===== config.mk =====
export PLATFORM = asap7
export DESIGN_NAME = l2_writeback_buffer
export DESIGN_NICKNAME = d
export VERILOG_FILES = /design/src/rtl/l2_pkg.sv /design/src/rtl/l2_writeback_buffer.sv
export SDC_FILE = /design/constraint.sdc
export NUM_CORES = 1
export LEC_CHECK = 0
export BUFFER_PORTS_ARGS = -buffer_cell BUFx4_ASAP7_75t_R
export CAP_MARGIN = 20
export CORE_AREA = 1 1 28.6 28.8
export CORNER = TC
export CTS_BUF_LIST = BUFx4_ASAP7_75t_R BUFx8_ASAP7_75t_R
export CTS_CLUSTER_DIAMETER = 40
export DETAILED_ROUTE_END_ITERATION = 16
export DIE_AREA = 0 0 29.6 29.8
export SLEW_MARGIN = 20
export SYNTH_ARGS = -nofsm -noshare
export SYNTH_HDL_FRONTEND = slang
export SYNTH_SLANG_ARGS = --single-unit

===== constraint.sdc =====
# times in ps, capacitances in fF
create_clock -name clk -period 830 [get_ports clk]
set_input_delay 83 -clock clk [delete_from_list [all_inputs] [get_ports clk]]
set_output_delay 83 -clock clk [all_outputs]
set_load 10 [all_outputs]

===== src/rtl/l2_pkg.sv =====
// Shared L2 cache types and line-geometry constants.
package l2_pkg;

  typedef enum logic {
    EMPTY = 1'b0,
    WRITE = 1'b1
  } wb_state_t;

  localparam int L2_LINE_OFFSET_BITS = 5;
  localparam int L2_LINE_WIDTH       = 256;

endpackage


===== src/rtl/l2_writeback_buffer.sv =====
// Single-entry dirty-victim writeback buffer draining one L2 line to pmem.
// Define L2_WB_FORWARD_EN to forward the buffered line on lk_data when lk_hit.
module l2_writeback_buffer
  import l2_pkg::*;
#(
  parameter int width      = L2_LINE_WIDTH,
  parameter int addr_width = 32
) (
  input  logic                  clk,
  input  logic                  rst,
  input  logic                  wb_req,
  input  logic [addr_width-1:0] wb_addr,
  input  logic [width-1:0]      wb_data,
  output logic                  wb_ack,
  output logic                  wb_full,
  input  logic [addr_width-1:0] lk_addr,
  output logic                  lk_hit,
  output logic [width-1:0]      lk_data,
  output logic                  pmem_write,
  output logic [addr_width-1:0] pmem_address,
  output logic [width-1:0]      pmem_wdata,
  input  logic                  pmem_resp
);

  // Clears the byte-offset bits so addresses compare and store line-aligned.
  localparam logic [addr_width-1:0] LINE_MASK =
    {{(addr_width-L2_LINE_OFFSET_BITS){1'b1}}, {L2_LINE_OFFSET_BITS{1'b0}}};

  wb_state_t             state_reg, state_next;
  logic [addr_width-1:0] addr_reg;
  logic [width-1:0]      data_reg;
  logic                  accept;

  always_ff @(posedge clk or posedge rst) begin
    if (rst) begin
      state_reg <= EMPTY;
    end else begin
      state_reg <= state_next;
    end
  end

  always_comb begin
    state_next = state_reg;
    wb_ack     = 1'b0;
    case (state_reg)
      EMPTY: begin
        wb_ack = wb_req;
        if (wb_req) state_next = WRITE;
      end
      WRITE: begin
        if (pmem_resp) state_next = EMPTY;
      end
      default: state_next = EMPTY;
    endcase
  end

  assign accept = (state_reg == EMPTY) && wb_req;

  // Latched line is kept after draining; all outputs below gate on state.
  always_ff @(posedge clk or posedge rst) begin
    if (rst) begin
      addr_reg <= '0;
      data_reg <= '0;
    end else if (accept) begin
      addr_reg <= wb_addr & LINE_MASK;
      data_reg <= wb_data;
    end
  end

  assign wb_full      = (state_reg == WRITE);
  assign pmem_write   = wb_full;
  assign pmem_address = wb_full ? addr_reg : '0;
  assign pmem_wdata   = wb_full ? data_reg : '0;
  assign lk_hit       = wb_full && ((lk_addr & LINE_MASK) == addr_reg);

`ifdef L2_WB_FORWARD_EN
  assign lk_data = lk_hit ? data_reg : '0;
`else
  assign lk_data = '0;
`endif

endmodule


==> results of run 1 <==
-- logic make-up (layout without fill, tap and decap cells) --
group | count (synthesis) | in the layout
and+or+nand+nor | 578 | 578
AOI/OAI and AO/OA | 290 | 290
other | 2 | 545
buffers and inverters | 361 | 691
DFF | 284 | 284
xor gates and xnor gates | 21 | 21
-- path summary, 6_finish.rpt --
check	slack [ps]	to	depth (start not counted)	from
min in group clk	27	pmem_write	3	pmem_resp
max reg2reg	368	data_reg[173]	4	pmem_write
min	23	addr_reg[24]	2	rst
max in group asynchronous	620	data_reg[64]	4	rst
min reg2reg	71	data_reg[57]	2	data_reg[57]
max	240	pmem_wdata[123]	6	pmem_write
-- metrics by stage --
step	setup slack (ps)	power, mW	util	hold slack (ps)	instances
final	240.1	1.972	0.3930	23.39	2665
after global routing	210.1	2.031	0.3930	20.56	2665
after CTS	282.2	1.980	0.3913	19.84	2662
after detailed placement	366.9	1.597	0.3778	71.11	2595
after global placement	367.0	1.594	0.3778	70.90	2595
after floorplan	362.3	1.382	-	69.92	2079
-- layout make-up --
class	instances	area share
multi-input combinational	889	0.2816
sequential	284	0.3612
inverter	5	0.001125
clock buffer	61	0.03312
clock inverter	6	0.001223
tap	256	0.02505
tie	545	0.07998
timing repair buffer	619	0.2167
-- metal layers --
layer	vias to the layer above	global-route usage	routed length, um
M7	-	0	0
M6	2	0	0
M5	4	0.05198	702
M4	612	0.06135	1050
M3	1369	0.1373	2489
M2	8347	0.1536	1874
M1	5731	-	-
-- cell usage in the layout, fill, tap and decap left out, drive strengths merged --
cell type | synthesis | routed
OR2 | 1 | 1
AND5 | 1 | 1
NAND2 | 287 | 287
NOR2 | 283 | 283
AND4 | 6 | 6
AOI221 | 1 | 1
BUF | 356 | 680
TIELO | 1 | 261
TIEHI | 1 | 284
OA222 | 1 | 1
OA211 | 3 | 3
OA21 | 284 | 284
AOI21 | 1 | 1
DFFASRHQN | 284 | 284
XOR2 | 20 | 20
INV | 5 | 11
XNOR2 | 1 | 1
-- where the power goes --
part           leakage (nW)  internal (mW)  switching, mW
clock network          13.6          0.228          0.152
logic                   142          0.354          0.633
registers              53.8          0.513         0.0928
total                   209           1.09          0.878
==> results by group, run 1 <==
Status
  • Outcome: finished clean

Clock tree
  • Hold Buf Count CTS: 0
  • CTS Buffer Depth: 3
  • Clk slew on worst S/H paths: 15 ps
  • Clk sinks: 284
  • Worst skew pair latency: 84 ps
  • Cts repair resizes: 0
  • Setup bufs post-CTS: 0
  • H-tree depth: 2
  • CTS tree: built
  • Number of buffers created by CTS: 39
  • Clk root buf: BUFx8

Critical path
  • Worst Path Arrival: 507 ps
  • Critical path buffers and inverters: 5
  • CP Cell Sequence: BUFx6f -> BUFx6f -> BUFx24 -> BUFx24 -> NOR2x1 -> BUFx4
  • CP delay by family, top: buffers and inverters
  • Critical path type: flop to output port
  • Crit Path Max Fanout: 87
  • Required @ worst endpoint: 747 ps
  • Slowest-stage cell, CP: DFFASRHQNx1
  • Critical path endpoint category: output port
  • Startpoint types: flop
  • Slowest stage delay, CP: 73 ps

Pwr
  • Pwr/cell area: 6615 nW/um2
  • Max rail drop VDD: 0.002184 V
  • LEAKAGE: 209.1 nW

Global route
  • Tot GR Track Use: 0.08034
  • Remaining global-route overflow: 0
  • Global-route wire length before repair: 8951 um
  • Number of global-route vias before repair: 15540
  • Pin count of the biggest net entering global routing: 127

STA
  • RSZ-0062 raised after global routing: false
  • Worst slew pin tran: 254.1 ps
  • Minimum clock period: 589.9 ps
  • Fin. Hold Viols: 0
  • Final worst-path cycle share: 0.7108
  • Final setup vio count: 0
  • Final Max Slew Viols: 0
  • Max Clock Freq: 1.695 GHz
  • Clock skew: 5.386 ps
  • Setup TNS: 0 ps
  • Rel. slew slack: 0.2060

Place
  • Placed cell areas: 286.5 um2
  • RePlAce Congestion: 0.5652
  • DP HPWL: 4606 um
  • I/O Buffers: 600

Logic synthesis
  • Post-synthesis xor/xnor area fraction: 0.01536
  • Ranking of synthesized cells by area: DFFASRHQNx1 49%, OA21x2 13%, NAND2x1 11%
  • Ys flop type: DFFASRHQNx1
  • Syn avg cell area: 0.1428 um2
  • YS warnings: 1
  • Yosys top cell area share: 0.4910
  • Synthesized cell area: 219.3 um2
  • Yosys top cell by area: DFFASRHQNx1
  • Post-synthesis adder-cell area fraction: 0
  • Post-synth top cells: 309 x BUFx2, 286 x NAND2x1, 284 x DFFASRHQNx1, 284 x OA21x2, 283 x NOR2x1
  • Largest family of logic cells by synthesized area: simple AND/OR/NAND/NOR gates
  • Seq/Total Area, Yosys: 0.4910
  • Post-synth cell types: 22
  • Compound-gate portion of the synthesized area: 0.1360
  • Synthesized flop and latch total: 284
  • Simple-gate area share of the yosys netlist: 0.2314
  • Cells after synthesis: 1536
  • Ys async rst share: 1.000
  • Most common cell in the netlist: BUFx2

Die
  • # rows: 102
  • Initial core utilization: 0.2891
  • Die Wd: 29.60 um
  • DIE AREA: 882.1 um2
  • Core ar.: 758.5 um2
  • Ports: 872
  • Height of the die: 29.80 um

Layout
  • FF/Latch Area: 107.7 um2
  • Number of inserted diodes: 0
  • Share of cells above drive strength 1: 0.4147
  • Nets: 2707
  • Area growth, synth to finish: 35.92%
  • Multi-input logic area: 83.94 um2
  • Final instance area: 298.1 um2
  • Layout fillers: 3770
  • Max FFs per register: 256

Detailed routing
  • Via count: 16070
  • ANT nets after route: 0
  • Starting DRC count in detailed routing: 262
  • Via/cell ratio: 6.028
  • WL final: 6116 um
  • Drt wl/cell: 2.295 um
  • # DRC: 0
  • Drt pass-1 iters: 4

Job
  • Max-cap violation count: 0

Worst hold path
  • Hold WC Path Type: input port to asynchronous set/reset pin
No activity file was read; power rests on OpenSTA's default activity.
==> run 2: changes to the inputs <==
- clock period: 830 -> 530 ps (I/O delays scaled with it)
==> results by group, run 2 (synthesis results as in run 1) <==
Detailed routing
  • ANT nets after route: 0 (unchanged)
  • Drt wl/cell: 2.124 um (-7.5%)
  • WL final: 6265 um (+2.4%)
  • Drt pass-1 iters: 4 (unchanged)
  • Via/cell ratio: 5.880 (-2.5%)
  • Via count: 17350 (+8.0%)
  • Starting DRC count in detailed routing: 313 (+19%)
  • # DRC: 0 (unchanged)

Critical path
  • Slowest-stage cell, CP: DFFASRHQNx1
  • Critical path endpoint category: output port
  • Critical path buffers and inverters: 3 (-2)
  • Crit Path Max Fanout: 45 (-48%)
  • CP delay by family, top: buffers and inverters
  • Required @ worst endpoint: 477 ps (-270 ps)
  • Startpoint types: flop
  • CP Cell Sequence: BUFx3 -> BUFx6f -> NOR2x1 -> BUFx4
  • Critical path type: flop to output port
  • Slowest stage delay, CP: 91 ps (+18 ps)
  • Worst Path Arrival: 400 ps (-107 ps)

Layout
  • Share of cells above drive strength 1: 0.4766 (+0.06192)
  • Final core occ: 0.4187 (+0.02568)
  • Final instance area: 317.5 um2 (+6.5%)
  • Layout Cells excl Fill: 2950 (+11%)
  • Nets: 2996 (+11%)
  • Layout fillers: 3710 (-1.6%)
  • Most common library cell in the layout ignoring fill and taps: BUFx4
  • Max FFs per register: 256 (unchanged)
  • Area growth, synth to finish: 44.81%
  • Most frequent cells in the layout: 615 x BUFx4, 286 x NAND2x1
  • Number of inserted diodes: 0 (unchanged)

Clock tree
  • H-tree depth: 2 (unchanged)
  • Worst skew pair latency: 82 ps (-3 ps)
  • Clk slew on worst S/H paths: 14 ps (about the same)
  • CTS tree: built
  • Hold Buf Count CTS: 284 (+284)
  • Setup bufs post-CTS: 0 (unchanged)
  • CTS Buffer Depth: 3 (unchanged)
  • Number of buffers created by CTS: 38 (-2.6%)
  • Cts repair resizes: 0 (unchanged)
  • Clk root buf: BUFx8
  • Clk sinks: 284 (unchanged)

Die
  • # rows: 102 (unchanged)
  • Ports: 872 (unchanged)
  • Initial core utilization: 0.2891 (unchanged)
  • Die Wd: 29.60 um (unchanged)
  • Core ar.: 758.5 um2 (unchanged)
  • Height of the die: 29.80 um (unchanged)
  • DIE AREA: 882.1 um2 (unchanged)

STA
  • Fin. Hold Viols: 0 (unchanged)
  • Final Max Slew Viols: 0 (unchanged)
  • Clock skew: 3.501 ps (-1.885 ps)
  • RSZ-0062 raised after global routing: false
  • Setup TNS: 0 ps (unchanged)
  • Rel. slew slack: 0.2268 (+0.02081)
  • Worst hold slack: 7.219 ps (-16.17 ps)
  • Final worst-path cycle share: 0.8553
  • Minimum clock period: 453.3 ps
  • Worst slew pin tran: 247.4 ps (-6.660 ps)
  • Max Clock Freq: 2.206 GHz
  • Setup WS post-layout: 76.72 ps (-163.3 ps)
  • Final setup vio count: 0 (unchanged)

Place
  • Post-Place Setup Slack: 176.5 ps (-190.4 ps)
  • DP HPWL: 4706 um (+2.2%)
  • Placed cell areas: 287.3 um2 (+0.27%)
  • I/O Buffers: 600 (unchanged)
  • RePlAce Congestion: 0.5693 (+0.73%)
  • Dpl cells: 2604 (+0.35%)

Global route
  • Remaining global-route overflow: 0 (unchanged)
  • Pin count of the biggest net entering global routing: 103 (-19%)
  • Global-route wire length before repair: 9345 um (+4.4%)
  • Number of global-route vias before repair: 17190 (+11%)
  • Tot GR Track Use: 0.08246 (+0.002120)

Status
  • Outcome: finished clean

Job
  • Max-cap violation count: 0 (unchanged)

Pwr
  • Max rail drop VDD: 0.003523 V (+61%)
  • LEAKAGE: 226.3 nW (+8.3%)
  • Total power: 3.093 mW (+57%)
  • Pwr/cell area: 9742 nW/um2 (+47%)

Worst hold path
  • Hold WC Path Type: input port to flop
[run 2: cell types whose count changed in the layout (fill, tap and decap cells not counted)]
cell    previous run  this run
BUFx8             50        45
BUFx2              0       284
BUFx10             2         1
BUFx6f             7         9
BUFx3              7        15
BUFx24             3         0
BUFx4            611       615
INVx2              6         2
[run 2: worst register-to-register path: stages, from the launching register on]
cell and delay (ps):
DFFASRHQNx1 91, NAND2x2 66, BUFx6f 45, BUFx6f 54
OA21x2 92
[run 2: final cells by class]
| cell class | instances | area [um2] | area share |
|---|---|---|---|
| Timing Repair Buffer | 909 | 84.77 | 0.2670 |
| Multi-Input combinational cell | 889 | 83.94 | 0.2643 |
| Clock buffer | 60 | 9.404 | 0.02962 |
| Sequential cell | 284 | 107.7 | 0.3390 |
| Tie cell | 545 | 23.84 | 0.07507 |
| Clock inverter | 2 | 0.1312 | 0.0004132 |
| Inverter | 5 | 0.3353 | 0.001056 |
| Tap cell | 256 | 7.465 | 0.02351 |
[run 2: report_power, final]
group          internal, mW  total [mW]  switching [mW]
sequential            0.803       0.950           0.147
combinational         0.575        1.58            1.00
clock                 0.336       0.565           0.229
[run 2: worst paths after layout]
kind	start	end	slack [ps]	cells after the start
worst max-delay path	pmem_write	pmem_wdata[71]	77	4
worst min-delay path	wb_req	pmem_write	7	2
worst max register to register	pmem_write	data_reg[81]	163	4
worst min register to register	data_reg[143]	data_reg[143]	71	2
max in group asynchronous	rst	data_reg[68]	344	4
min in group asynchronous	rst	addr_reg[19]	11	3
[run 2: per-layer routing]
| layer | global-route usage | vias up | routed length, um |
|---|---|---|---|
| M3 | 0.1531 | 1395 | 2744 |
| M4 | 0.04659 | 552 | 892 |
| M2 | 0.1718 | 9088 | 2099 |
| M5 | 0.03822 | 4 | 528 |
| M6 | 0 | 2 | 0 |
| M1 | - | 6305 | - |
| M7 | 0 | - | 0 |
